==> src/rtl/fp32_frame_sequencer_if.sv <==
`default_nettype none
// ============================================================================
// Module   : fp32_frame_sequencer_if
// Brief    : UART-side handshake and status bundle for fp32_frame_sequencer.
//            master = sequencer side, slave = UART / environment side.
// Revision : 1.0 - initial release
// ============================================================================
interface fp32_frame_sequencer_if;
  logic        rx_done;
  logic [7:0]  rx_data;
  logic        tx_busy;
  logic        tx_start;
  logic [7:0]  tx_data;
  logic [31:0] word_out;
  logic        word_valid;
  logic        frame_done;
  logic        rx_timeout;
  logic        overrun;
  logic        tx_err;
  logic [2:0]  state;

  modport master (
    input  rx_done, rx_data, tx_busy,
    output tx_start, tx_data, word_out, word_valid, frame_done,
           rx_timeout, overrun, tx_err, state
  );

  modport slave (
    output rx_done, rx_data, tx_busy,
    input  tx_start, tx_data, word_out, word_valid, frame_done,
           rx_timeout, overrun, tx_err, state
  );
endinterface
`default_nettype wire

==> src/rtl/fp32_frame_sequencer.sv <==
`default_nettype none
// ============================================================================
// Module   : fp32_frame_sequencer
// Brief    : Captures one frame of UART bytes, emits little-endian fp32 words
//            every 4 bytes, then replays the frame through the UART TX using
//            a start-pulse / busy handshake.
// Revision : 1.0 - initial release
// ============================================================================
module fp32_frame_sequencer #(
  parameter int FRAME_BYTES  = 96,
  parameter int RX_TIMEOUT   = 1_000_000,
  parameter int TX_ACK_LIMIT = 16
) (
  input  wire logic              clk,
  input  wire logic              rst,
  fp32_frame_sequencer_if.master bus
);

  localparam int CW = $clog2(FRAME_BYTES);
  localparam int IW = (RX_TIMEOUT > 1) ? $clog2(RX_TIMEOUT) : 1;
  localparam int AW = (TX_ACK_LIMIT > 1) ? $clog2(TX_ACK_LIMIT) : 1;
  localparam logic [CW-1:0] LAST_IDX  = CW'(FRAME_BYTES - 1);
  localparam logic [IW-1:0] IDLE_LAST = IW'(RX_TIMEOUT - 1);
  localparam logic [AW-1:0] ACK_LAST  = AW'(TX_ACK_LIMIT - 1);

  typedef enum logic [2:0] {
    RECV       = 3'd0,
    TX_LOAD    = 3'd1,
    TX_START   = 3'd2,
    TX_WAIT_HI = 3'd3,
    TX_WAIT_LO = 3'd4
  } state_t;

  state_t        state_q, state_d;
  logic          rx_prev_q, rx_prev_d;
  logic [CW-1:0] wr_cnt_q, wr_cnt_d;
  logic [CW-1:0] rd_cnt_q, rd_cnt_d;
  logic [IW-1:0] idle_q, idle_d;
  logic [AW-1:0] ack_q, ack_d;
  logic          tx_start_q, tx_start_d;
  logic [7:0]    tx_data_q, tx_data_d;
  logic [31:0]   word_out_q, word_out_d;
  logic          word_valid_q, word_valid_d;
  logic          frame_done_q, frame_done_d;
  logic          rx_timeout_q, rx_timeout_d;
  logic          overrun_q, overrun_d;
  logic          tx_err_q, tx_err_d;
  logic          byte_sent;
  logic          rx_edge;

  // Frame storage; contents are meaningless until written, so no reset.
  logic [7:0]    frame_buf [FRAME_BYTES];

  // rx_prev resets high, so a level already high at reset release is not a byte.
  assign rx_edge = bus.rx_done & ~rx_prev_q;

  // Next-state and next-output computation for the receive/transmit sequencer.
  always_comb begin
    state_d      = state_q;
    rx_prev_d    = bus.rx_done;
    wr_cnt_d     = wr_cnt_q;
    rd_cnt_d     = rd_cnt_q;
    idle_d       = idle_q;
    ack_d        = ack_q;
    tx_start_d   = 1'b0;
    tx_data_d    = tx_data_q;
    word_out_d   = word_out_q;
    word_valid_d = 1'b0;
    frame_done_d = 1'b0;
    rx_timeout_d = 1'b0;
    overrun_d    = overrun_q;
    tx_err_d     = tx_err_q;
    byte_sent    = 1'b0;

    // Bytes arriving while transmitting are dropped, only flagged.
    if (rx_edge && (state_q != RECV)) begin
      overrun_d = 1'b1;
    end

    case (state_q)
      RECV: begin
        if (rx_edge) begin
          idle_d = '0;
          if (wr_cnt_q[1:0] == 2'd3) begin
            word_out_d   = {bus.rx_data,
                            frame_buf[wr_cnt_q - CW'(1)],
                            frame_buf[wr_cnt_q - CW'(2)],
                            frame_buf[wr_cnt_q - CW'(3)]};
            word_valid_d = 1'b1;
          end
          if (wr_cnt_q == LAST_IDX) begin
            wr_cnt_d = '0;
            rd_cnt_d = '0;
            state_d  = TX_LOAD;
          end else begin
            wr_cnt_d = wr_cnt_q + CW'(1);
          end
        end else if (wr_cnt_q != '0) begin
          // A partial frame that goes quiet too long is abandoned.
          if (idle_q == IDLE_LAST) begin
            idle_d       = '0;
            wr_cnt_d     = '0;
            rx_timeout_d = 1'b1;
          end else begin
            idle_d = idle_q + IW'(1);
          end
        end else begin
          idle_d = '0;
        end
      end
      TX_LOAD: begin
        if (!bus.tx_busy) begin
          tx_data_d  = frame_buf[rd_cnt_q];
          tx_start_d = 1'b1;
          state_d    = TX_START;
        end
      end
      TX_START: begin
        ack_d   = '0;
        state_d = TX_WAIT_HI;
      end
      TX_WAIT_HI: begin
        if (bus.tx_busy) begin
          state_d = TX_WAIT_LO;
        end else if (ack_q == ACK_LAST) begin
          // Transmitter never acknowledged: flag it and move on anyway.
          tx_err_d  = 1'b1;
          byte_sent = 1'b1;
        end else begin
          ack_d = ack_q + AW'(1);
        end
      end
      TX_WAIT_LO: begin
        if (!bus.tx_busy) begin
          byte_sent = 1'b1;
        end
      end
      default: state_d = RECV;
    endcase

    // Common exit once a byte is considered transmitted.
    if (byte_sent) begin
      if (rd_cnt_q == LAST_IDX) begin
        frame_done_d = 1'b1;
        rd_cnt_d     = '0;
        state_d      = RECV;
      end else begin
        rd_cnt_d = rd_cnt_q + CW'(1);
        state_d  = TX_LOAD;
      end
    end
  end

  // State and registered outputs.
  always_ff @(posedge clk) begin
    if (rst) begin
      state_q      <= RECV;
      rx_prev_q    <= 1'b1;
      wr_cnt_q     <= '0;
      rd_cnt_q     <= '0;
      idle_q       <= '0;
      ack_q        <= '0;
      tx_start_q   <= 1'b0;
      tx_data_q    <= '0;
      word_out_q   <= '0;
      word_valid_q <= 1'b0;
      frame_done_q <= 1'b0;
      rx_timeout_q <= 1'b0;
      overrun_q    <= 1'b0;
      tx_err_q     <= 1'b0;
    end else begin
      state_q      <= state_d;
      rx_prev_q    <= rx_prev_d;
      wr_cnt_q     <= wr_cnt_d;
      rd_cnt_q     <= rd_cnt_d;
      idle_q       <= idle_d;
      ack_q        <= ack_d;
      tx_start_q   <= tx_start_d;
      tx_data_q    <= tx_data_d;
      word_out_q   <= word_out_d;
      word_valid_q <= word_valid_d;
      frame_done_q <= frame_done_d;
      rx_timeout_q <= rx_timeout_d;
      overrun_q    <= overrun_d;
      tx_err_q     <= tx_err_d;
    end
  end

  // Frame buffer write on each accepted byte.
  always_ff @(posedge clk) begin
    if (!rst && (state_q == RECV) && rx_edge) begin
      frame_buf[wr_cnt_q] <= bus.rx_data;
    end
  end

  assign bus.tx_start   = tx_start_q;
  assign bus.tx_data    = tx_data_q;
  assign bus.word_out   = word_out_q;
  assign bus.word_valid = word_valid_q;
  assign bus.frame_done = frame_done_q;
  assign bus.rx_timeout = rx_timeout_q;
  assign bus.overrun    = overrun_q;
  assign bus.tx_err     = tx_err_q;
  assign bus.state      = state_q;

endmodule
`default_nettype wire

==> src/flat_wrapper.sv <==
// flat-port wrapper written by rule: the top's interface ports become plain ports
module fp32_frame_sequencer_flat 
#(
  parameter int FRAME_BYTES  = 96,
  parameter int RX_TIMEOUT   = 1_000_000,
  parameter int TX_ACK_LIMIT = 16
)
  (clk, rst, bus_rx_done, bus_rx_data, bus_tx_busy, bus_tx_start, bus_tx_data, bus_word_out, bus_word_valid, bus_frame_done, bus_rx_timeout, bus_overrun, bus_tx_err, bus_state);
  fp32_frame_sequencer_if bus_i ();
  input  wire logic clk;
  input  wire logic rst;
  input wire logic [$bits(bus_i.rx_done)-1:0] bus_rx_done;
  input wire logic [$bits(bus_i.rx_data)-1:0] bus_rx_data;
  input wire logic [$bits(bus_i.tx_busy)-1:0] bus_tx_busy;
  output wire logic [$bits(bus_i.tx_start)-1:0] bus_tx_start;
  output wire logic [$bits(bus_i.tx_data)-1:0] bus_tx_data;
  output wire logic [$bits(bus_i.word_out)-1:0] bus_word_out;
  output wire logic [$bits(bus_i.word_valid)-1:0] bus_word_valid;
  output wire logic [$bits(bus_i.frame_done)-1:0] bus_frame_done;
  output wire logic [$bits(bus_i.rx_timeout)-1:0] bus_rx_timeout;
  output wire logic [$bits(bus_i.overrun)-1:0] bus_overrun;
  output wire logic [$bits(bus_i.tx_err)-1:0] bus_tx_err;
  output wire logic [$bits(bus_i.state)-1:0] bus_state;
  assign bus_i.rx_done = bus_rx_done;
  assign bus_i.rx_data = bus_rx_data;
  assign bus_i.tx_busy = bus_tx_busy;
  assign bus_tx_start = bus_i.tx_start;
  assign bus_tx_data = bus_i.tx_data;
  assign bus_word_out = bus_i.word_out;
  assign bus_word_valid = bus_i.word_valid;
  assign bus_frame_done = bus_i.frame_done;
  assign bus_rx_timeout = bus_i.rx_timeout;
  assign bus_overrun = bus_i.overrun;
  assign bus_tx_err = bus_i.tx_err;
  assign bus_state = bus_i.state;
  fp32_frame_sequencer #(.FRAME_BYTES(FRAME_BYTES), .RX_TIMEOUT(RX_TIMEOUT), .TX_ACK_LIMIT(TX_ACK_LIMIT)) u_core (.clk(clk), .rst(rst), .bus(bus_i));
endmodule
==> config.mk <==
export PLATFORM = ihp-sg13g2
export DESIGN_NAME = fp32_frame_sequencer_flat
export DESIGN_NICKNAME = d
export VERILOG_FILES = /design/src/rtl/fp32_frame_sequencer_if.sv /design/src/rtl/fp32_frame_sequencer.sv /design/src/flat_wrapper.sv
export SDC_FILE = /design/constraint.sdc
export NUM_CORES = 2
export LEC_CHECK = 0
export BUFFER_PORTS_ARGS = -buffer_cell sg13g2_buf_2
export CAP_MARGIN = 20
export CORE_MARGIN = 18
export CORE_UTILIZATION = 65
export DETAILED_ROUTE_END_ITERATION = 7
export PLACE_DENSITY = 0.84
export SYNTH_ARGS = -nofsm -noshare
export SYNTH_HDL_FRONTEND = slang
export SYNTH_SLANG_ARGS = --single-unit
export TNS_END_PERCENT = 30
==> constraint.sdc <==
create_clock -name clk -period 3.19 [get_ports clk]
set_clock_uncertainty 0.15 [all_clocks]
set_input_delay 0.638 -clock clk [delete_from_list [all_inputs] [get_ports clk]]
set_output_delay 0.638 -clock clk [all_outputs]
set_load 0.03 [all_outputs]
Word-level counts from Yosys, hierarchy flattened

Memory sizes are Yosys's and may differ from the RTL's. A register that Yosys moved wholly into a read port is not among the register bits.
Index checks and enable logic that the tools add are counted.

Memories: 1
Output and inout port bits: 49
Bits in writable memories: 768
Latch bits: 0
Logic and storage cells: 100
Register bits: 80
Memory bits (read-only): 0

Memory list:

| memory           | depth | bits a word | read ports | clocked after memory_dff | wr ports | line                       | text |
|---|---|---|---|---|---|---|---|
| u_core.frame_buf | 96    | 8           | 4          | 4                        | 1        | fp32_frame_sequencer.sv:52 | `logic [7:0] frame_buf [FRAME_BYTES];` |

Equality and inequality tests: 16
Reductions and logical operators: 24
Order comparisons: 0
Div/mod/pow operators: 0
$mul: 0
Add/sub/neg operators: 7
Bitwise logic cells: 8
Mux-type cells: 31
Shift operators: 0

Operators by type and width:

| kind                                                                     | count |
|---|---|
| 7-bit 2-to-1 mux                                                         | 9 |
| 20-bit 2-to-1 mux                                                        | 3 |
| 20-bit by 1-bit adder with 20-bit output (second input constant)         | 1 |
| 20-bit equality test (second input constant)                             | 1 |
| 3-bit 2-to-1 mux                                                         | 5 |
| 3-bit one-hot mux with 5 select lines                                    | 1 |
| 3-bit AND reduction                                                      | 5 |
| 7-bit by 1-bit adder with 7-bit output (second input constant)           | 2 |
| 7-bit equality test (second input constant)                              | 2 |
| 7-bit by 2-bit subtractor with 7-bit output (second input constant)      | 2 |
| 2-bit nonzero test                                                       | 6 |
| 1-bit 2-to-1 mux                                                         | 9 |
| 4-bit 2-to-1 mux                                                         | 2 |
| 4-bit one-hot mux with 2 select lines                                    | 1 |
| 1-bit NOT                                                                | 7 |
| 7-bit nonzero test                                                       | 1 |
| 7-bit by 1-bit subtractor with 7-bit output (second input constant)      | 1 |
| 3-bit by 2-bit equality test with 1-bit output (second input constant)   | 2 |
| 3-bit by 1-bit inequality test with 1-bit output (second input constant) | 2 |
| 3-bit by 2-bit inequality test with 1-bit output (second input constant) | 2 |
| 5-bit AND reduction                                                      | 1 |
| 4-bit by 1-bit adder with 4-bit output (second input constant)           | 1 |
| 4-bit equality test (second input constant)                              | 1 |
| 2-bit inequality test (second input constant)                            | 2 |
| 14 further kinds                                                         | 17 |

Depth between registers and ports, before layout

Depth in word-level cells: 6
Gate-level depth with buffers: 13
Gate-level depth less buffers: 8

Worst setup path before layout

No wires, ideal clock.

Kind: input to register
Start: input bus_rx_done
End: memory u_core.frame_buf[47][2]
Path slack: 1242 ps
Arrival: 1679 ps
Cell stages on the path: 11
Data required time: 2922 ps
Setup time: 118 ps
Buffers on the path: 4
Cells stage by stage: nor2b_1 buf_1 nand2_2 nor2_2 nand3b_1 buf_2 nor2_1 buf_2 nand2_1 buf_4 mux2_1

Longest elaborated chain between the ends: 4

Ends and longest elaborated chain:

| item                                   | line                        | text |
|---|---|---|
| from (decl)                            | flat_wrapper.sv:12          | `input wire logic [$bits(bus_i.rx_done)-1:0] bus_rx_done;` |
| 1-bit AND                              | fp32_frame_sequencer.sv:55  | `assign rx_edge = bus.rx_done & ~rx_prev_q;` |
| 1-bit logical AND                      | fp32_frame_sequencer.sv:191 | `if (!rst && (state_q == RECV) && rx_edge) begin` |
| 1-bit 2-to-1 mux                       | fp32_frame_sequencer.sv:191 |  |
| 1-bit 2-to-1 mux (not written as such) | fp32_frame_sequencer.sv:192 | `frame_buf[wr_cnt_q] <= bus.rx_data;` |
| to (decl)                              | fp32_frame_sequencer.sv:52  |  |

No other way between the ends.

Final worst setup path

Start: register u_core.wr_cnt_q[1]
End: register u_core.word_out_q[19] (netlist: u_core.bus.word_out[19]) (read register of u_core.frame_buf)

Longest elaborated chain between the ends: 2

Ends and longest elaborated chain:

| item                                                                                                | line                        | text |
|---|---|---|
| from (decl)                                                                                         | fp32_frame_sequencer.sv:36  | `logic [CW-1:0] wr_cnt_q, wr_cnt_d;` |
| from (signal assigned)                                                                              | fp32_frame_sequencer.sv:174 | `wr_cnt_q <= wr_cnt_d;` |
| parallel branches: the longest is 2 deep, another holds 7-bit by 1-bit subtractor with 7-bit output | n/a                         |  |
| to (decl)                                                                                           | fp32_frame_sequencer.sv:42  | `logic [31:0] word_out_q, word_out_d;` |

Several ways; the timed one is not identified.
A chain may end at the register's enable or synchronous reset.

==> flow_metrics.py <==
metrics = {
    "placement": {
        "placed_area_um2": 116600,
        "place_ws_ns": 0.2331,
        "gp_congestion": 0.7212,
        "place_inst": 6615,
        "io_buffers": 60,
        "dp_hpwl_um": 273400,
    },
    "final_layout": {
        "design_area_um2": 122400,
        "area_delta_synth_final_pct": 6.640,
        "instances_no_fill": 6745,
        "drive_above_1_share": 0.04775,
        "utilization": 0.7011,
        "final_nets": 6753,
    },
    "drt": {
        "drcViolationCount": 0,
        "drt_pre_antenna_iters": 8,
        "wl_um": 351700,
        "initialDrtViolationCount": 8920,
        "vias_per_cell": 8.428,
        "num_vias": 56847,
        "postRouteAntennaNets": 0,
        "wl_per_cell_um": 52.14,
    },
    "synth": {
        "avgSynthCellArea_um2": 18.65,
        "ys_ff_latch": 856,
        "ys_warn_count": 1,
        "syn_inst": 6156,
        "synthFlopType": "dfrbpq_1",
        "syn-cell-area_um2": 114800,
        "synth-seq-area-share": 0.3652,
        "ys_types": 37,
    },
    "power": {
        "power.total_mw": 25.16,
        "p_leak_nw": 4082,
        "vdd_drop_max_mv": 10.03,
        "power_density_nw_per_um2": 205.5,
    },
    "grt": {
        "grt_pass1_vias": 52285,
        "track_usage": 0.2103,
        "grt_overflow_total": 0,
        "grt_max_degree": 17,
        "grt_first_pass_wirelength_um": 482400,
        "antenna_found_initial": 0,
    },
    "clocking": {
        "htree_levels": 4,
        "cts_tree": "built",
        "cts_resized": 0,
        "path_clk_slew_ns": 0.03,
        "post-cts-setup-buffer-count": 0,
        "cts_root_buffer": "buf_16",
        "clkLatencyLatePin_ns": 0.38,
        "hold_buffers": 0,
        "clock_path_buffers": 3,
        "cts_buffers": 124,
        "cts_sinks": 856,
    },
    "die": {
        "ios": 61,
        "start_util": 0.6575,
        "core_um2": 174600,
        "core.rowCount": 110,
        "dieArea_um2": 208200,
        "fp.dieH_um": 456.3,
        "die-width_um": 456.3,
        "taps": 0,
    },
    "critical_path": {
        "worstPathArrival_ns": 3.31,
        "end_kind": "flop",
        "path_class": "flop to flop",
        "crit_required_ns": 3.28,
        "critPathMaxFanout": 8,
        "startpoint_type": "flop",
    },
    "timing": {
        "worstMarginPinSlew_ns": 0.9589,
        "fin_setup_tns_ns": -0.03287,
        "hold_violations": 0,
        "fin_crit_ns": 3.223,
        "rsz0062_at_grt": "no",
        "whs_ns": 0.1453,
        "final-setup-viol-count": 1,
        "slew_headroom": 0.6176,
        "max_freq_mhz": 310.3,
        "drv_fanout": 1,
        "slew_viol_final": 0,
        "worst_slack_ns": -0.03287,
        "min_period_over_period": 1.010,
    },
    "hold_path": {
        "hp-class": "flop to flop",
    },
    "outcome": {
        "status": "finished with violations",
        "violations": "max-fanout violations, negative setup slack",
    },
    "run": {
        "maxCapViolations": 0,
    },
}
==> power breakdown <==
part           internal, mW  switching, mW
Sequential             14.6         0.0483
Clock                  5.86           3.30
Combinational         0.532          0.818
Total                  21.0           4.17
==> layout make-up <==
class                      instances  area (µm²)
sequential                       856       41930
tie                              856        6213
inverter                          67       366.5
fill                            7207       52190
multi-input combinational       3868       60520
antenna                            1       5.443
clock buffer                     129        5851
timing repair buffer             968        7553
==> layer usage <==
metal   part of all wire  GRT usage  up-vias  wire length, µm
Metal5             0.047    0.02392        -            16590
Metal2              0.36     0.4411    25894           128200
Metal4              0.18    0.07616     1196            64070
Metal3              0.41     0.3168     6401           142800
Metal1                 -          -    23356                -
==> flip-flops by register name, summed over array words and instances (netlist names) <==
| name | count |
|---|---|
| u_core.ack_q | 4 |
| u_core.bus.frame_done | 1 |
| u_core.bus.overrun | 1 |
| u_core.bus.rx_timeout | 1 |
| u_core.bus.state | 3 |
| u_core.bus.tx_data | 8 |
| u_core.bus.tx_err | 1 |
| u_core.bus.tx_start | 1 |
| u_core.bus.word_out | 32 |
| u_core.bus.word_valid | 1 |
| u_core.frame_buf | 768 |
| u_core.idle_q | 20 |
| u_core.rd_cnt_q | 7 |
| u_core.rx_prev_q | 1 |
| u_core.wr_cnt_q | 7 |
==> cell usage after synthesis (all sizes together) (12+ instances only) <==
library cell / instances / area (µm²)
buf: 1364 / 11990
mux2: 1020 / 18510
dfrbpq: 856 / 41930
mux4: 543 / 20690
nand2: 424 / 3084
o21ai: 374 / 3393
nor2: 262 / 1909
a21oi: 240 / 2177
a22oi: 164 / 1779
nand2b: 161 / 1461
nand3: 135 / 1225
a221oi: 118 / 1713
nor3: 94 / 860.0
and2: 71 / 645.9
inv: 67 / 366.5
nor2b: 42 / 381.0
nand4: 37 / 402.8
a21o: 31 / 393.7
nor4: 30 / 359.3
or2: 29 / 263.1
or3: 21 / 266.7
xnor2: 20 / 290.3
nand3b: 14 / 177.8
xor2: 12 / 174.2
==> worst max-delay path, cell delays in order, from the launching register on <==
cell	delay [ns]
dfrbpq_1	0.22
buf_1	0.18
nor3_1	0.55
xnor2_1	0.21
buf_2	0.26
buf_1	0.27
buf_1	0.28
mux2_1	0.22
o21ai_1	0.15
a22oi_1	0.18
a221oi_1	0.30
a21oi_1	0.11
==> final timing paths <==
| path | slack [ns] | to | cells past startpoint | startpoint |
|---|---|---|---|---|
| max | -0.03 | u_core.bus.word_out[19] | 11 | u_core.wr_cnt_q[1] |
| max reg2reg | -0.03 | u_core.bus.word_out[19] | 11 | u_core.wr_cnt_q[1] |
| min | 0.15 | u_core.bus.overrun | 2 | u_core.bus.overrun |
| min reg2reg | 0.15 | u_core.bus.overrun | 2 | u_core.bus.overrun |
==> kinds of logic after synthesis <==
kind of cell | Yosys count | share of synthesized area
AOI/OAI and AO/OA | 927 | 0.08236
xor gates and xnor gates | 32 | 0.004046
muxes | 1563 | 0.3414
buffers and inverters | 1431 | 0.1076
and+or+nand+nor | 1346 | 0.09925
other | 1 | 0.00006321
DFF | 856 | 0.3652
==> placed cells by master, fill, tap and decap left out, types with 9 or more instances in the layout <==
cell,count
buf_1,785
mux4_1,543
nor2_1,260
nand3b_1,14
a22oi_1,164
nand4_1,37
buf_8,9
inv_1,66
dfrbpq_1,856
nor2b_1,42
a221oi_1,118
and2_1,70
nand2b_1,161
a21o_1,31
nor3_1,93
buf_16,129
buf_4,12
and4_1,10
nand2_1,422
xnor2_1,20
o21ai_1,374
buf_2,162
tiehi,856
nor4_1,27
xor2_1,12
nand3_1,135
mux2_1,1020
a21oi_1,240
or2_1,29
or3_1,21
and3_1,10
(Power assumes the default switching activity.)
